<file path="config.mk">
export PLATFORM = ihp-sg13g2
export DESIGN_NAME = uart_rx_axis_fifo
export DESIGN_NICKNAME = d
export VERILOG_FILES = /design/src/rtl/uart_rx_axis_fifo.sv
export SDC_FILE = /design/constraint.sdc
export NUM_CORES = 1
export LEC_CHECK = 0
export CORE_UTILIZATION = 55
export DETAILED_ROUTE_END_ITERATION = 8
export DONT_BUFFER_PORTS = 1
export GPL_ROUTABILITY_DRIVEN = 0
export PLACE_DENSITY = 0.74
export SLEW_MARGIN = 20
export SYNTH_ARGS = -nofsm -noshare
export SYNTH_HDL_FRONTEND = slang
export SYNTH_SLANG_ARGS = --single-unit
</file>
<file path="constraint.sdc">
create_clock -name clk -period 1.8 [get_ports clk]
set_input_delay 0.36 -clock clk [delete_from_list [all_inputs] [get_ports clk]]
set_output_delay 0.36 -clock clk [all_outputs]
set_load 0.01 [all_outputs]
</file>
<file path="src/rtl/uart_rx_axis_fifo.sv">
// 8N1 UART receiver feeding a first-word-fall-through FIFO exposed as an AXI-Stream master.
// A one-byte staging register holds the newest byte so tlast can be attached on line-idle timeout.
module uart_rx_axis_fifo #(
  parameter int unsigned CLK_FREQ  = 100000000,
  parameter int unsigned BAUD      = 115200,
  parameter int unsigned DATA_BITS = 8,
  parameter int unsigned DEPTH     = 8,
  parameter int unsigned IDLE_BITS = 20
) (
  input  logic                     clk,
  input  logic                     rst,
  input  logic                     rx,
  output logic [DATA_BITS-1:0]     m_axis_data,
  output logic                     m_axis_valid,
  input  logic                     m_axis_ready,
  output logic                     m_axis_last,
  output logic                     frame_err,
  output logic                     overflow,
  output logic [$clog2(DEPTH):0]   fifo_count
);

  localparam int unsigned CLKS_PER_BIT = CLK_FREQ / BAUD;
  localparam int unsigned HALF_BIT     = CLKS_PER_BIT / 2;
  localparam int unsigned IDLE_CLKS    = IDLE_BITS * CLKS_PER_BIT;
  localparam int unsigned CW           = $clog2(CLKS_PER_BIT + 1);
  localparam int unsigned BW           = $clog2(DATA_BITS + 1);
  localparam int unsigned IW           = $clog2(IDLE_CLKS + 1);
  localparam int unsigned AW           = $clog2(DEPTH);
  localparam int unsigned NW           = AW + 1;

  typedef enum logic [1:0] {StIdle, StStart, StData, StStop} state_e;

  // Synchroniser; prime_q marks when rx_sync_q reflects the real pin rather than its preset.
  logic       rx_meta_q, rx_sync_q;
  logic [1:0] prime_q;

  always_ff @(posedge clk or negedge rst) begin
    if (!rst) begin
      rx_meta_q <= 1'b1;
      rx_sync_q <= 1'b1;
      prime_q   <= 2'b00;
    end else begin
      rx_meta_q <= rx;
      rx_sync_q <= rx_meta_q;
      prime_q   <= {prime_q[0], 1'b1};
    end
  end

  state_e               state_q;
  logic [CW-1:0]        cnt_q;
  logic [BW-1:0]        bit_q;
  logic [DATA_BITS-1:0] shift_q;
  logic                 armed_q;
  logic                 byte_valid_q;
  logic                 frame_err_q;
  logic                 start_edge;

  assign start_edge = (state_q == StIdle) && armed_q && !rx_sync_q;

  always_ff @(posedge clk or negedge rst) begin
    if (!rst) begin
      state_q      <= StIdle;
      cnt_q        <= '0;
      bit_q        <= '0;
      shift_q      <= '0;
      armed_q      <= 1'b0;
      byte_valid_q <= 1'b0;
      frame_err_q  <= 1'b0;
    end else begin
      byte_valid_q <= 1'b0;
      frame_err_q  <= 1'b0;
      unique case (state_q)
        StIdle: begin
          if (start_edge) begin
            state_q <= StStart;
            cnt_q   <= '0;
            armed_q <= 1'b0;
          end else if (prime_q[1] && rx_sync_q) begin
            armed_q <= 1'b1;
          end
        end
        StStart: begin
          if (cnt_q == CW'(HALF_BIT - 1)) begin
            cnt_q   <= '0;
            bit_q   <= '0;
            state_q <= rx_sync_q ? StIdle : StData;
          end else begin
            cnt_q <= cnt_q + 1'b1;
          end
        end
        StData: begin
          if (cnt_q == CW'(CLKS_PER_BIT - 1)) begin
            cnt_q   <= '0;
            shift_q <= DATA_BITS'({rx_sync_q, shift_q} >> 1);
            if (bit_q == BW'(DATA_BITS - 1)) state_q <= StStop;
            else                             bit_q   <= bit_q + 1'b1;
          end else begin
            cnt_q <= cnt_q + 1'b1;
          end
        end
        StStop: begin
          if (cnt_q == CW'(CLKS_PER_BIT - 1)) begin
            cnt_q   <= '0;
            state_q <= StIdle;
            if (rx_sync_q) byte_valid_q <= 1'b1;
            else           frame_err_q  <= 1'b1;
          end else begin
            cnt_q <= cnt_q + 1'b1;
          end
        end
        default: state_q <= StIdle;
      endcase
    end
  end

  // Staging register: the newest byte waits here until either another byte
  // arrives (pushed with last=0) or the line stays idle long enough (last=1).
  logic                 stage_full_q;
  logic [DATA_BITS-1:0] stage_q;
  logic [IW-1:0]        idle_cnt_q;
  logic                 idle_run, idle_hit;
  logic                 push, push_last;

  assign idle_run = (state_q == StIdle) && stage_full_q && !start_edge;
  assign idle_hit = idle_run && (idle_cnt_q == IW'(IDLE_CLKS - 1));

  always_comb begin
    push      = 1'b0;
    push_last = 1'b0;
    if (byte_valid_q) begin
      push = stage_full_q;
    end else if (idle_hit) begin
      push      = 1'b1;
      push_last = 1'b1;
    end
  end

  always_ff @(posedge clk or negedge rst) begin
    if (!rst) begin
      stage_full_q <= 1'b0;
      stage_q      <= '0;
      idle_cnt_q   <= '0;
    end else if (byte_valid_q) begin
      stage_q      <= shift_q;
      stage_full_q <= 1'b1;
      idle_cnt_q   <= '0;
    end else if (idle_hit) begin
      stage_full_q <= 1'b0;
      idle_cnt_q   <= '0;
    end else if (idle_run) begin
      idle_cnt_q <= idle_cnt_q + 1'b1;
    end else begin
      idle_cnt_q <= '0;
    end
  end

  logic [DATA_BITS:0] mem_q [DEPTH];
  logic [AW-1:0]      wr_ptr_q, rd_ptr_q;
  logic [NW-1:0]      count_q, count_d;
  logic               overflow_q;
  logic               pop, push_ok, full;

  assign full    = (count_q == NW'(DEPTH));
  assign pop     = m_axis_valid && m_axis_ready;
  // A pop in the same cycle frees the slot, so a push into a full FIFO still lands.
  assign push_ok = push && (!full || pop);

  always_comb begin
    count_d = count_q;
    unique case ({push_ok, pop})
      2'b10:   count_d = count_q + 1'b1;
      2'b01:   count_d = count_q - 1'b1;
      default: count_d = count_q;
    endcase
  end

  always_ff @(posedge clk or negedge rst) begin
    if (!rst) begin
      for (int i = 0; i < int'(DEPTH); i++) mem_q[i] <= '0;
      wr_ptr_q   <= '0;
      rd_ptr_q   <= '0;
      count_q    <= '0;
      overflow_q <= 1'b0;
    end else begin
      overflow_q <= push && !push_ok;
      count_q    <= count_d;
      if (push_ok) begin
        mem_q[wr_ptr_q] <= {push_last, stage_q};
        wr_ptr_q        <= wr_ptr_q + 1'b1;
      end
      if (pop) rd_ptr_q <= rd_ptr_q + 1'b1;
    end
  end

  assign m_axis_valid = (count_q != '0);
  assign m_axis_data  = mem_q[rd_ptr_q][DATA_BITS-1:0];
  assign m_axis_last  = mem_q[rd_ptr_q][DATA_BITS];
  assign frame_err    = frame_err_q;
  assign overflow     = overflow_q;
  assign fifo_count   = count_q;

endmodule
</file>
<file path="ihp-sg13g2_excerpts/config.mk">
# Some lines of ihp-sg13g2/config.mk
# The design's config.mk overrides what is set with ?=.
export DONT_USE_CELLS += \
sg13g2_lgcp_1 \
sg13g2_sighold \
sg13g2_slgcp_1 \
sg13g2_dfrbp_2
export IO_PLACER_V ?= Metal2
export IO_PLACER_H ?= Metal3
export MIN_ROUTING_LAYER    ?= Metal2
export MAX_ROUTING_LAYER    ?= Metal5
</file>
<file path="ihp-sg13g2_excerpts/tech.lef">
# Some lines of ihp-sg13g2/lef/sg13g2_tech.lef
LAYER Metal2
  TYPE ROUTING ;
  DIRECTION VERTICAL ;
  PITCH 0.48 ;
  WIDTH 0.20 ;
END Metal2
LAYER Metal3
  TYPE ROUTING ;
  DIRECTION HORIZONTAL ;
  PITCH 0.42 ;
  WIDTH 0.20 ;
END Metal3
LAYER Metal4
  TYPE ROUTING ;
  DIRECTION VERTICAL ;
  PITCH 0.48 ;
  WIDTH 0.20 ;
END Metal4
LAYER Metal5
  TYPE ROUTING ;
  DIRECTION HORIZONTAL ;
  PITCH 0.42 ;
  WIDTH 0.20 ;
END Metal5
# Some lines of ihp-sg13g2/lef/sg13g2_stdcell.lef
SITE CoreSite
  CLASS CORE ;
  SIZE 0.48 BY 3.78 ;
END CoreSite
</file>
<file path="ihp-sg13g2_excerpts/setRC.tcl">
# Some lines of ihp-sg13g2/setRC.tcl
# Resistance in kohm and capacitance in pF, per um of wire. Final timing uses extracted values instead.
set_layer_rc -layer Metal2 -resistance 2.53519E-03 -capacitance 1.69121E-04
set_layer_rc -layer Metal3 -resistance 1.54329E-03 -capacitance 1.82832E-04
set_layer_rc -layer Metal4 -resistance 6.31424E-04 -capacitance 1.66454E-04
set_layer_rc -layer Metal5 -resistance 6.84051E-04 -capacitance 8.57431E-05
set_wire_rc -signal -resistance 2.07259E-03 -capacitance 1.73072E-04
set_wire_rc -clock -resistance 2.48603E-03 -capacitance 1.44812E-04
</file>
<file path="ihp-sg13g2_excerpts/cells.lib">
/* An excerpt, not the whole library; the values are those that the flow read. Cells: for some kinds
   of gate, the type with the most instances after synthesis (run 1). It also covers part of the
   worst setup path after synthesis (run 1). Delay tables are given for some arcs of that path, cut
   to the rows and columns near its slews and loads. Where several tables fit an arc's edges, the
   slowest sets its delay; tables that set no delay on this path are left out. Further tables are
   examples, with their first few index points only. Other cells, attributes and tables are omitted.
   */
/* ihp-sg13g2/lib/sg13g2_stdcell_typ_1p20V_25C.lib */
library (sg13g2_stdcell_typ_1p20V_25C) {
  delay_model : table_lookup;
  capacitive_load_unit (1,pf);
  leakage_power_unit : "1pW";
  time_unit : "1ns";
  voltage_unit : "1V";
  input_threshold_pct_fall : 50;
  input_threshold_pct_rise : 50;
  nom_temperature : 25;
  nom_voltage : 1.2;
  output_threshold_pct_fall : 50;
  output_threshold_pct_rise : 50;
  slew_lower_threshold_pct_fall : 20;
  slew_lower_threshold_pct_rise : 20;
  slew_upper_threshold_pct_fall : 80;
  slew_upper_threshold_pct_rise : 80;
  operating_conditions (sg13g2_stdcell_typ_1p20V_25C) {
    process : 1;
    temperature : 25;
    voltage : 1.2;
  }
  power_lut_template (POWER_7x7ds1) {
    variable_1 : input_transition_time;
    variable_2 : total_output_net_capacitance;
  }
  lu_table_template (TIMING_DELAY_7x7ds1) {
    variable_1 : input_net_transition;
    variable_2 : total_output_net_capacitance;
  }
  power_lut_template (passive_POWER_7x1ds1) {
    variable_1 : input_transition_time;
  }
  cell (sg13g2_buf_1) {
    area : 7.2576;
    pin (X) {
      direction : "output";
      function : "A";
      max_capacitance : 0.3;
      timing () {
        related_pin : "A";
        timing_sense : positive_unate;
        timing_type : combinational;
        cell_rise (TIMING_DELAY_7x7ds1) {
          index_1 ("0.0186, 0.0966");
          index_2 ("0.001, 0.0234, 0.039, 0.0648, 0.108, 0.18");
          values ( \
            "0.0497009, 0.115315, 0.158891, 0.230819, 0.350969, 0.551218", \
            "0.0829743, 0.149228, 0.192875, 0.26469, 0.385024, 0.585176" \
          );
        }
      }
    }
    pin (A) {
      direction : "input";
      capacitance : 0.00226339;
    }
  }
  cell (sg13g2_dfrbpq_1) {
    area : 48.9888;
    cell_leakage_power : 510.516;
    pin (Q) {
      direction : "output";
      function : "IQ";
      max_capacitance : 0.3;
      timing () {
        related_pin : "CLK";
        timing_sense : non_unate;
        timing_type : rising_edge;
        cell_rise (TIMING_DELAY_7x7ds1) {
          index_1 ("0.0186, 0.0966");
          index_2 ("0.001, 0.0234, 0.039");
          values ( \
            "0.156312, 0.221556, 0.264872", \
            "0.193883, 0.259702, 0.303134" \
          );
        }
      }
    }
    pin (CLK) {
      direction : "input";
      capacitance : 0.00276968;
      internal_power () {
        rise_power (passive_POWER_7x1ds1) {
          index_1 ("0.0186, 0.0966");
          values ( \
            "0.0110468, 0.0106605" \
          );
        }
      }
    }
    pin (D) {
      direction : "input";
      capacitance : 0.00141962;
    }
    pin (RESET_B) {
      direction : "input";
      capacitance : 0.00508666;
    }
    ff (IQ,IQN) {
      clear : "RESET_B'";
      clocked_on : "CLK";
      next_state : "D";
    }
  }
  cell (sg13g2_mux2_1) {
    area : 18.144;
    cell_leakage_power : 246.339;
    pin (X) {
      direction : "output";
      function : "(!S*A0)+(S*A1)";
      max_capacitance : 0.3;
      timing () {
        related_pin : "A1";
        timing_sense : positive_unate;
        timing_type : combinational;
        cell_fall (TIMING_DELAY_7x7ds1) {
          index_1 ("0.0186, 0.0966, 0.174");
          index_2 ("0.001, 0.0234");
          values ( \
            "0.0969935, 0.171768", \
            "0.128675, 0.204437", \
            "0.152699, 0.230586" \
          );
        }
      }
      internal_power () {
        related_pin : "S";
        rise_power (POWER_7x7ds1) {
          index_1 ("0.0186, 0.0966");
          index_2 ("0.001, 0.0234, 0.039");
          values ( \
            "0.00907677, 0.00945737, 0.00948487", \
            "0.00898543, 0.00934673, 0.00940513" \
          );
        }
      }
    }
    pin (A0) {
      direction : "input";
      capacitance : 0.00278055;
    }
    pin (A1) {
      direction : "input";
      capacitance : 0.00288461;
    }
    pin (S) {
      direction : "input";
      capacitance : 0.00505031;
    }
  }
  cell (sg13g2_mux4_1) {
    area : 38.1024;
    pin (X) {
      direction : "output";
      function : "(A0*(!S0*!S1))+(A1*(S0*!S1))+(A2*(!S0*S1))+(A3*(S0*S1))";
      max_capacitance : 0.3;
      timing () {
        related_pin : "S0";
        timing_sense : negative_unate;
        timing_type : combinational;
        when : "(A2 * !A3 * S1)";
        cell_fall (TIMING_DELAY_7x7ds1) {
          index_1 ("0.3294, 0.6408, 1.263");
          index_2 ("0.001, 0.0234");
          values ( \
            "0.296848, 0.377372", \
            "0.352369, 0.433161", \
            "0.432988, 0.514317" \
          );
        }
      }
    }
    pin (A0) {
      direction : "input";
      capacitance : 0.0027824;
    }
    pin (A1) {
      direction : "input";
      capacitance : 0.00275974;
    }
    pin (A2) {
      direction : "input";
      capacitance : 0.00278105;
    }
    pin (A3) {
      direction : "input";
      capacitance : 0.00284281;
    }
    pin (S0) {
      direction : "input";
      capacitance : 0.00824878;
    }
    pin (S1) {
      direction : "input";
      capacitance : 0.00501805;
    }
  }
  cell (sg13g2_nor2_1) {
    area : 7.2576;
    cell_leakage_power : 82.9235;
    pin (Y) {
      direction : "output";
      function : "!(A+B)";
      max_capacitance : 0.3;
    }
    pin (A) {
      direction : "input";
      capacitance : 0.00304068;
    }
    pin (B) {
      direction : "input";
      capacitance : 0.00291906;
    }
  }
}
</file>
The excerpt's cells in the synthesized netlist (run 1)
Instances and area
  dfrbpq_1: number 138, area 6760.5 um2
  mux2_1: number 98, area 1778.1 um2
  nor2_1: number 46, area 333.8 um2
  buf_1: number 23, area 166.9 um2
  mux4_1: number 18, area 685.8 um2
  types not in the excerpt (27): number 186, area 1903.3 um2
  all cells: number 509, area 11628.5 um2

Worst setup path after synthesis (run 1), arc by arc
Ideal clock, no wire load.
Start of the path
  path kind: register to output
  clock arrival at the launching flip-flop: 0.0000 ns
Arcs
  dfrbpq_1: timing arc CLK->Q, edge in and out rise->rise, input slew 0.0000 ns, output load 0.0023 pF, arc delay 0.1511 ns
  buf_1: timing arc A->X, edge in and out rise->rise, input slew 0.0221 ns, output load 0.0144 pF, arc delay 0.0905 ns
  buf_1: timing arc A->X, edge in and out rise->rise, input slew 0.0681 ns, output load 0.0983 pF, arc delay 0.3456 ns
  mux4_1: timing arc S0->X, edge in and out rise->fall, input slew 0.4060 ns, output load 0.0028 pF, arc delay 0.3171 ns
  mux2_1: timing arc A1->X, edge in and out fall->fall, input slew 0.0461 ns, output load 0.0100 pF, arc delay 0.1384 ns
End of the path
  data arrival time: 1.0427 ns
  data required time: 1.4400 ns
  setup slack: 0.3973 ns

==> flow_metrics.env, run 1 <==
export IMPL_failed_checks="max-fanout violations"
export IMPL_rows=38
export IMPL_period_share=0.948
export IMPL_dr_pass1_iters=4
export IMPL_drt_iter0_drc=249
export IMPL_antenna_found_initial=0
export IMPL_status="finished, violations left"
export IMPL_ys_ff_latch=138
export IMPL_power_density_nw_per_um2=695
export IMPL_syn_cell_area_um2=11600
export IMPL_cts_root_buffer="buf_8"
export IMPL_hold_viol_final=0
export IMPL_power_uw=9140
export IMPL_fillCellCount=904
export IMPL_chipHeight_um=180
export IMPL_power_share_sequential=0.483
export IMPL_areaGrowthSynthToFinish_pct=13.1
export IMPL_avgSynthCellArea_um2=22.8
export IMPL_holdBufCountCts=0
export IMPL_synth_nets=513
export IMPL_dr_wl_metal4_um=514
export IMPL_combPwrFrac=0.104
export IMPL_fin_util=0.631
export IMPL_rsz0062_at_grt="false"
export IMPL_yosys_top_cells_area="dfrbpq_1 (58%), mux2_1 (15%), mux4_1 (5.9%), nor2_1 (2.9%), nand2_1 (2.4%)"
export IMPL_required_ns=1.44
export IMPL_cts_buffers_inserted=49
export IMPL_arrival_ns=1.35
export IMPL_grt_pass1_wl_mm=28.0
export IMPL_via_per_inst=6.83
export IMPL_p_sw_frac=0.174
export IMPL_tritoncts="done"
export IMPL_yosysUniqueCellTypes=32
export IMPL_finalWirelength_mm=17.1
export IMPL_drv_fanout=1
export IMPL_nets=565
export IMPL_core_area_um2=20800
export IMPL_ys_seq_area_frac=0.581
export IMPL_dp_hpwl_mm=11.0
export IMPL_vias=3889
export IMPL_yosysTopAreaCell="dfrbpq_1"
export IMPL_postCtsSetupRepairBufs=0
export IMPL_ant_nets=0
export IMPL_cts_buffer_depth=3
export IMPL_crit_fanout=7
export IMPL_grt_pass1_vias=4110
export IMPL_internal_power_uw=7550
export IMPL_overflow=0
export IMPL_r2r_slack_ns=0.21
export IMPL_ios=20
export IMPL_cts_resized=0
export IMPL_tapCellCount=0
export IMPL_p_leak_uw=0.589
export IMPL_synth_top_flop_cell="dfrbpq_1"
export IMPL_tightest_slew_ns=0.407
export IMPL_synth_top_area_frac=0.581
export IMPL_clk_insertion_delay_late_ns=0.36
export IMPL_period_needed_ns=1.71
export IMPL_io_buffers=0
export IMPL_startpoint_type="flip-flop"
export IMPL_max_freq_mhz=586
export IMPL_skew_ns=0.00900
export IMPL_fin_setup_tns_ns=0
export IMPL_yosys_warnings=1
export IMPL_critPathKind="flip-flop to primary output"
export IMPL_die_area_um2=32500
export IMPL_initial_utilization=0.558
export IMPL_worstHoldPathType="primary input to flip-flop"
export IMPL_ir_worst_vdd_mv=5.43
export IMPL_diodes=0
export IMPL_final_layout_size_suffix_gt1_frac=0.100
export IMPL_route_metal3_wl_mm=6.97
export IMPL_switchingPower_uw=1590
export IMPL_setup_viol=0
export IMPL_grt_use_total=0.0732
export IMPL_worst_setup_path_end_kind="primary output"
export IMPL_maxSlewViolCount=0
export IMPL_routedWlPerCell_um=30.1
export IMPL_wl_metal2_mm=9.62
export IMPL_power_frac_clock=0.413
export IMPL_final_common_cell="dfrbpq_1"
export IMPL_cap_violations=0
export IMPL_route_detailed_drc=0
export IMPL_cts_htree_levels=5
export IMPL_slew_headroom=0.838
export IMPL_syn_inst=509
export IMPL_die_w_um=180
export IMPL_clock_sinks=138
export IMPL_grt_max_degree=139
export IMPL_layout_common_cells="dfrbpq_1 (138), mux2_1 (98), nor2_1 (46)"
export IMPL_clk_pin_slew_ns=0.03
path summary, 6_finish.rpt:
kind                                   from              to  cells after the start
worst max-delay path            rd_ptr_q[0]  m_axis_data[6]                      3
worst min-delay path                     rx       rx_meta_q                      1
worst max register to register   state_q[0]        mem_q[5]                      7
worst min register to register    rx_meta_q       rx_sync_q                      0
max in group asynchronous               rst       mem_q[24]                      0
min in group asynchronous               rst        cnt_q[1]                      0
metal layers:
layer | part of all wire | global-route usage
Metal5 | 0 | 0
Metal3 | 0.41 | 0.106
Metal4 | 0.030 | 0.00110
Metal2 | 0.56 | 0.196
area by class of cell:
cell class | count | area, um^2 | share of cell area
clock buffer | 49 | 1500 | 0.114
clock inverter | 10 | 54.4 | 0.00414
inverter | 9 | 49.0 | 0.00373
multi-input combinational | 326 | 4490 | 0.342
sequential | 138 | 6760 | 0.514
tie | 1 | 7.26 | 0.000552
timing repair buffer | 36 | 281 | 0.0214
flip-flops by register name, indices dropped and copies added, names as in the netlist, 2 cells and up:
signal / count
rd_ptr_q: 3
idle_cnt_q: 15
mem_q: 72
shift_q: 8
bit_q: 4
wr_ptr_q: 3
state_q: 2
cnt_q: 10
prime_q: 2
stage_q: 8
fifo_count: 4
cells in the mapped netlist (7+ instances only):
library cell	instances
nor2b_1	10
buf_4	8
inv_1	9
nand3_1	15
mux2_1	98
nor2_1	46
o21ai_1	17
buf_1	23
xor2_1	16
xnor2_1	14
dfrbpq_1	138
nand4_1	7
mux4_1	18
nand2_1	38
nor3_1	7
critical path: stages, from the launching register on:
cell and delay (ns):
dfrbpq_1 0.29, buf_2 0.25, mux4_1 0.28, mux2_1 0.15
per-stage QoR:
stage | instances | instance area, um^2 | setup WS (ns) | hold WS, ns
finish | 569 | 13100 | 0.0940 | 0.0496
global route | 569 | 13100 | 0.0273 | 0.0329
CTS | 569 | 13100 | 0.0718 | 0.0420
detailed placement | 510 | 11600 | 0.208 | 0.185
global placement | 510 | 11600 | 0.279 | 0.185
floorplan | 509 | 11600 | 0.397 | 0.184
logic make-up (layout without fill, tap and decap cells):
kind of cell	after synthesis	in the layout	synth area share
buffers and inverters	44	104	0.0317
AO/OA/AOI/OAI	28	28	0.0237
XOR/XNOR	30	30	0.0374
other	1	1	0.000624
AND/OR/NAND/NOR	152	152	0.113
flip-flops	138	138	0.581
multiplexers	116	116	0.212
power groups by stage:
stage                     Combinational [uW]  Sequential (uW)  Clock [uW]
after detailed placement                 945             4450           0
after global placement                   933             4440           0
after global routing                    1000             4430        3980
after floorplan                          874             4380           0
after CTS                                950             4420        3800
final                                    947             4410        3780
Note: power is estimated with default switching activity, not from simulation.
==> run 2: changes to the inputs <==
==> constraint.sdc (replaced) <==
create_clock -name clk -period 1.8 [get_ports clk]
set_input_delay 0.18 -clock clk [delete_from_list [all_inputs] [get_ports clk]]
set_output_delay 0.18 -clock clk [all_outputs]
set_load 0.01 [all_outputs]
==> run 2 against run 1 <==
The run ends with negative hold slack, max-fanout violations unresolved. Final cell count rose by 0.70%. Die area unchanged. Clock power about the same. Critical path depth up 4. Hold slack lost 0.10 ns. Worst setup slack gained 0.075 ns. Flip-flop and latch count stayed put. Sequential power hardly changed. Power is 0.26% lower. Highest routed layer unchanged.
==> flow_metrics.env, run 2 (synthesis gave the netlist of run 1 again) <==
export IMPL_route_detailed_drc=0
export IMPL_vias=3858
export IMPL_tritoncts="done"
export IMPL_max_freq_mhz=613
export IMPL_initial_utilization=0.558
export IMPL_top_regs="mem_q x72, idle_cnt_q x15, cnt_q x10"
export IMPL_dr_pass1_iters=4
export IMPL_post_place_ws_ns=0.211
export IMPL_largest_reg_flops=72
export IMPL_power_uw=9110
export IMPL_cts_buffer_depth=3
export IMPL_crit_path_frequent_cell="a21oi_2"
export IMPL_setup_slack_ns=0.169
export IMPL_cap_violations=0
export IMPL_worst_setup_path_end_kind="flip-flop"
export IMPL_grt_use_total=0.0721
export IMPL_antenna_found_initial=0
export IMPL_drv_fanout=1
export IMPL_cts_root_buffer="buf_8"
export IMPL_ant_nets=0
export IMPL_required_ns=2.04
export IMPL_rsz0062_at_grt="false"
export IMPL_rows=38
export IMPL_status="finished, violations left"
export IMPL_critPathKind="flip-flop to flip-flop"
export IMPL_skew_ns=0.00852
export IMPL_final_layout_size_suffix_gt1_frac=0.0995
export IMPL_ir_worst_vdd_mv=5.56
export IMPL_die_w_um=180
export IMPL_cpMaxStageDelayCell="dfrbpq_1"
export IMPL_combPwrFrac=0.104
export IMPL_die_area_um2=32500
export IMPL_place_area_um2=11600
export IMPL_grt_pass1_wl_mm=27.6
export IMPL_arrival_ns=1.87
export IMPL_areaGrowthSynthToFinish_pct=13.4
export IMPL_overflow=0
export IMPL_r2r_slack_ns=0.17
export IMPL_power_density_nw_per_um2=691
export IMPL_switchingPower_uw=1570
export IMPL_fin_area_um2=13200
export IMPL_fin_setup_tns_ns=0
export IMPL_postCtsSetupRepairBufs=0
export IMPL_cts_buffers_inserted=49
export IMPL_io_buffers=0
export IMPL_p_leak_uw=0.585
export IMPL_internal_power_uw=7540
export IMPL_power_share_sequential=0.485
export IMPL_tapCellCount=0
export IMPL_drt_iter0_drc=279
export IMPL_grt_max_degree=127
export IMPL_power_frac_clock=0.412
export IMPL_hold_viol_final=110
export IMPL_regMostFlops="mem_q"
export IMPL_core_area_um2=20800
export IMPL_period_share=0.906
export IMPL_clk_insertion_delay_late_ns=0.36
export IMPL_period_needed_ns=1.63
export IMPL_clock_sinks=138
export IMPL_crit_fanout=8
export IMPL_crit_path_cell_trace="or2_1, a21oi_2, nand4_1, a21oi_2, nand3_1, buf_1, mux2_1"
export IMPL_failed_checks="negative hold slack, max-fanout violations"
export IMPL_grt_pass1_vias=4146
export IMPL_worstHoldPathType="primary input to async pin"
export IMPL_p_sw_frac=0.172
export IMPL_tightest_slew_ns=0.374
export IMPL_ios=20
export IMPL_critical_path_max_stage_delay_ns=0.23
export IMPL_clk_pin_slew_ns=0.03
export IMPL_cts_htree_levels=5
export IMPL_slew_headroom=0.851
export IMPL_diodes=0
export IMPL_dp_hpwl_mm=11.0
export IMPL_startpoint_type="flip-flop"
export IMPL_nets=569
export IMPL_holdBufCountCts=3
export IMPL_routedWlPerCell_um=29.7
export IMPL_maxSlewViolCount=0
export IMPL_finalWirelength_mm=17.0
export IMPL_cts_resized=0
export IMPL_hold_ws_ns=-0.0547
export IMPL_via_per_inst=6.73
export IMPL_chipHeight_um=180
export IMPL_layout_common_cells="dfrbpq_1 (138), mux2_1 (98), nor2_1 (46)"
export IMPL_setup_viol=0
export IMPL_final_common_cell="dfrbpq_1"
==> run 2: worst max-delay path, delay by kind of cell, from the launching register on <==
kind,cells,cell delay [ns]
AO/OA/AOI/OAI,2,0.33
buffers and inverters,1,0.22
flip-flops,1,0.23
multiplexers,1,0.19
AND/OR/NAND/NOR,3,0.54
==> run 2: routing by layer <==
| metal | global-route usage | wire length [um] | vias up |
|---|---|---|---|
| Metal1 | - | - | 2041 |
| Metal3 | 0.106 | 7040 | 53 |
| Metal4 | 0.00178 | 301 | 0 |
| Metal2 | 0.191 | 9650 | 1764 |
| Metal5 | 0 | 0 | - |
==> run 2: power groups by stage <==
stage	combinational, uW	clock (uW)	sequential, uW
final	946	3750	4420
after detailed placement	939	0	4450
after global routing	999	3930	4430
after global placement	917	0	4440
after CTS	949	3780	4420
after floorplan	874	0	4380
==> run 2: cell type report <==
| type | count | area (um^2) |
|---|---|---|
| Multi-Input combinational cell | 326 | 4490 |
| Inverter | 9 | 49.0 |
| Fill cell | 904 | 7630 |
| Clock buffer | 49 | 1500 |
| Tie cell | 1 | 7.26 |
| Clock inverter | 10 | 54.4 |
| Sequential cell | 138 | 6760 |
| Timing Repair Buffer | 40 | 323 |
==> run 2: path summary, 6_finish.rpt <==
check | end | startpoint | cells after the start
worst max-delay path | mem_q[5] | state_q[0] | 7
worst min-delay path | bit_q[1] | rst | 0
worst max register to register | mem_q[5] | state_q[0] | 7
worst min register to register | prime_q[1] | prime_q[0] | 0
max in group asynchronous | prime_q[0] | rst | 2
min in group clk | fifo_count[0] | m_axis_ready | 3
==> run 2: stage by stage <==
stage	hold slack [ns]	instances	utilization
2_1_floorplan	0.184	509	-
3_3_place_gp	0.186	509	0.556
3_5_place_dp	0.185	509	0.556
4_1_cts	0.0250	571	0.633
5_1_grt	0.00281	573	0.633
6_report	-0.0547	573	0.633
==> run 3: changes to the inputs <==
--- a/config.mk
+++ b/config.mk
@@ -5,6 +5,7 @@
 export SDC_FILE = /design/constraint.sdc
 export NUM_CORES = 1
 export LEC_CHECK = 0
+export ABC_AREA = 1
 export CORE_UTILIZATION = 55
 export DETAILED_ROUTE_END_ITERATION = 8
 export DONT_BUFFER_PORTS = 1
==> run 3 against run 2 <==
Combinational power rose by 11%. Power rose by 1.9%. Flip-flop and latch count did not move. Synthesized area fell by 0.95%. Die area fell by 0.77%. Clock power barely moved. Global-route usage rose by 0.74 points. Critical path type is now flip-flop to primary output. Sequential share of layout area rose by 0.35 points. Largest power group unchanged. Synthesized cell count rose by 32%. Largest cell class unchanged. The run still ends with negative hold slack, max-fanout violations unresolved.
==> flow_metrics.env, run 3 <==
export IMPL_critPathKind="flip-flop to primary output"
export IMPL_worst_setup_path_end_kind="primary output"
export IMPL_grt_use_total=0.0796
export IMPL_tightest_slew_ns=0.297
export IMPL_switchingPower_uw=1900
export IMPL_dr_pass1_iters=4
export IMPL_clock_sinks=138
export IMPL_tapCellCount=0
export IMPL_final_layout_size_suffix_gt1_frac=0.0920
export IMPL_cts_root_buffer="buf_8"
export IMPL_yosysTopAreaCell="dfrbpq_1"
export IMPL_crit_path_frequent_cell="buf_1"
export IMPL_p_sw_frac=0.205
export IMPL_max_freq_mhz=602
export IMPL_final_common_cell="dfrbpq_1"
export IMPL_initial_utilization=0.572
export IMPL_yosys_warnings=1
export IMPL_rows=37
export IMPL_worstHoldPathType="primary input to async pin"
export IMPL_maxSlewViolCount=0
export IMPL_synth_top_flop_cell="dfrbpq_1"
export IMPL_rsz0062_at_grt="false"
export IMPL_crit_path_cell_trace="buf_1, buf_1, mux2_1, a221oi_1, nor2_1"
export IMPL_cts_buffer_depth=3
export IMPL_top_regs="mem_q x72, idle_cnt_q x15, cnt_q x10"
export IMPL_clk_pin_slew_ns=0.02
export IMPL_setup_slack_ns=0.138
export IMPL_reg2regPathDepth=10
export IMPL_syn_inst=673
export IMPL_ant_nets=0
export IMPL_critical_path_max_stage_delay_ns=0.30
export IMPL_largest_reg_flops=72
export IMPL_chipHeight_um=180
export IMPL_ys_ff_latch=138
export IMPL_combPwrFrac=0.113
export IMPL_worstReg2RegStart="state_q[1]"
export IMPL_core_area_um2=20100
export IMPL_fin_util=0.650
export IMPL_wl_metal2_mm=10.2
export IMPL_synthTopCellsByCount="dfrbpq_1 (138), nand2_1 (129), o21ai_1 (96)"
export IMPL_finalWirelength_mm=18.5
export IMPL_diodes=0
export IMPL_synth_nets=677
export IMPL_p_leak_uw=0.534
export IMPL_power_frac_clock=0.404
export IMPL_slew_headroom=0.882
export IMPL_tritoncts="done"
export IMPL_timing_rr_end="mem_q[18]"
export IMPL_layout_common_cells="dfrbpq_1 (138), nand2_1 (129), o21ai_1 (96)"
export IMPL_yosysUniqueCellTypes=31
export IMPL_status="finished, violations left"
export IMPL_syn_cell_area_um2=11500
export IMPL_via_per_inst=6.41
export IMPL_hold_ws_ns=-0.0506
export IMPL_hold_viol_final=14
export IMPL_ys_seq_area_frac=0.587
export IMPL_internal_power_uw=7380
export IMPL_skew_ns=0.00790
export IMPL_avgSynthCellArea_um2=17.1
export IMPL_r2r_slack_ns=0.17
export IMPL_vias=4807
export IMPL_failed_checks="negative hold slack, max-fanout violations"
export IMPL_routedWlPerCell_um=24.6
export IMPL_nets=746
export IMPL_power_density_nw_per_um2=709
export IMPL_die_area_um2=32300
export IMPL_regMostFlops="mem_q"
export IMPL_dr_wl_metal4_um=779
export IMPL_dp_hpwl_mm=12.2
export IMPL_cpMaxStageDelayCell="dfrbpq_1"
export IMPL_power_share_sequential=0.482
export IMPL_synth_top_area_frac=0.587
export IMPL_required_ns=1.62
export IMPL_post_place_ws_ns=0.222
export IMPL_period_share=0.923
export IMPL_arrival_ns=1.48
export IMPL_io_buffers=0
export IMPL_setup_viol=0
export IMPL_clk_insertion_delay_late_ns=0.36
export IMPL_yosysMostFrequentCell="dfrbpq_1"
export IMPL_period_needed_ns=1.66
export IMPL_areaGrowthSynthToFinish_pct=13.7
export IMPL_antenna_found_initial=0
export IMPL_crit_fanout=8
export IMPL_drv_fanout=1
export IMPL_ir_worst_vdd_mv=21.4
export IMPL_route_detailed_drc=0
export IMPL_cts_htree_levels=5
export IMPL_yosys_top_cells_area="dfrbpq_1 (59%), nand2_1 (8.1%), o21ai_1 (7.6%), nor2_1 (3.2%), inv_1 (3.1%)"
export IMPL_cts_buffers_inserted=49
export IMPL_ios=20
export IMPL_drt_iter0_drc=325
export IMPL_die_w_um=180
export IMPL_startpoint_type="flip-flop"
export IMPL_route_metal3_wl_mm=7.53
export IMPL_fin_setup_tns_ns=0
export IMPL_cap_violations=0
export IMPL_grt_max_degree=135
export IMPL_overflow=0
export IMPL_grt_pass1_wl_mm=29.8
export IMPL_grt_pass1_vias=4730
==> run 3: stage by stage <==
| step | power [uW] | cells | instance area (um^2) | hold slack [ns] |
|---|---|---|---|---|
| 5_1_grt | 9630 | 750 | 13100 | 0.0119 |
| 3_3_place_gp | 5500 | 684 | 11400 | 0.186 |
| 2_1_floorplan | 5250 | 673 | 11500 | 0.184 |
| 4_1_cts | 9310 | 747 | 13100 | 0.00202 |
| 3_5_place_dp | 5540 | 684 | 11400 | 0.186 |
| 6_report | 9280 | 750 | 13100 | -0.0506 |
==> run 3: how the worst max path moves through the flow <==
| stage | from | end | slack, ns |
|---|---|---|---|
| after CTS | rd_ptr_q[1] | m_axis_data[6] | 0.04 |
| after global placement | state_q[0] | mem_q[54] | 0.28 |
| after floorplan | state_q[0] | mem_q[8] | 0.40 |
| after global routing | state_q[0] | fifo_count[3] | 0.009 |
| final | rd_ptr_q[0] | m_axis_data[5] | 0.14 |
| after detailed placement | state_q[0] | mem_q[2] | 0.22 |
==> run 3: worst max-delay path, delay by kind of cell, from the launching register on <==
| kind | cells | cell delay, ns |
|---|---|---|
| AOI/OAI and AO/OA | 1 | 0.15 |
| DFF | 1 | 0.30 |
| and+or+nand+nor | 1 | 0.11 |
| muxes | 1 | 0.21 |
| buffers and inverters | 2 | 0.35 |
==> run 3: cell families (layout without fill, tap and decap cells) <==
family,Yosys count,in the layout,synth area share
xor gates and xnor gates,10,10,0.0126
DFF,138,138,0.587
buffers and inverters,97,174,0.0651
other,1,1,0.000630
muxes,13,13,0.0205
and+or+nand+nor,259,259,0.182
AOI/OAI and AO/OA,155,155,0.133
==> run 3: layout make-up <==
cell class	instances	area (um^2)
Fill cell	926	7040
Sequential cell	138	6760
Timing Repair Buffer	50	415
Multi-Input combinational cell	437	4000
Clock buffer	49	1500
Inverter	65	354
Clock inverter	10	54.4
Tie cell	1	7.26
==> run 3: what timing repair did <==
item	in CTS	in global routing
setup buffers	0	2
endpoints found under the setup margin	0	8
hold endpoints to repair	7	3
resized for setup	0	3
hold buffers	4	1
==> run 3: per-layer routing <==
layer   track usage  share of wire  vias to the layer above
Metal5            0              0                        -
Metal4     0.000419          0.042                        0
Metal3        0.116           0.41                      132
Metal2        0.212           0.55                     2180
Metal1            -              -                     2495
==> run 3: power by group through the flow <==
| stage | clock network (uW) | logic (uW) | registers, uW |
|---|---|---|---|
| after floorplan | 0 | 786 | 4470 |
| after global routing | 3950 | 1180 | 4490 |
| after global placement | 0 | 991 | 4500 |
| final | 3750 | 1050 | 4480 |
| after CTS | 3780 | 1050 | 4480 |
| after detailed placement | 0 | 1030 | 4510 |
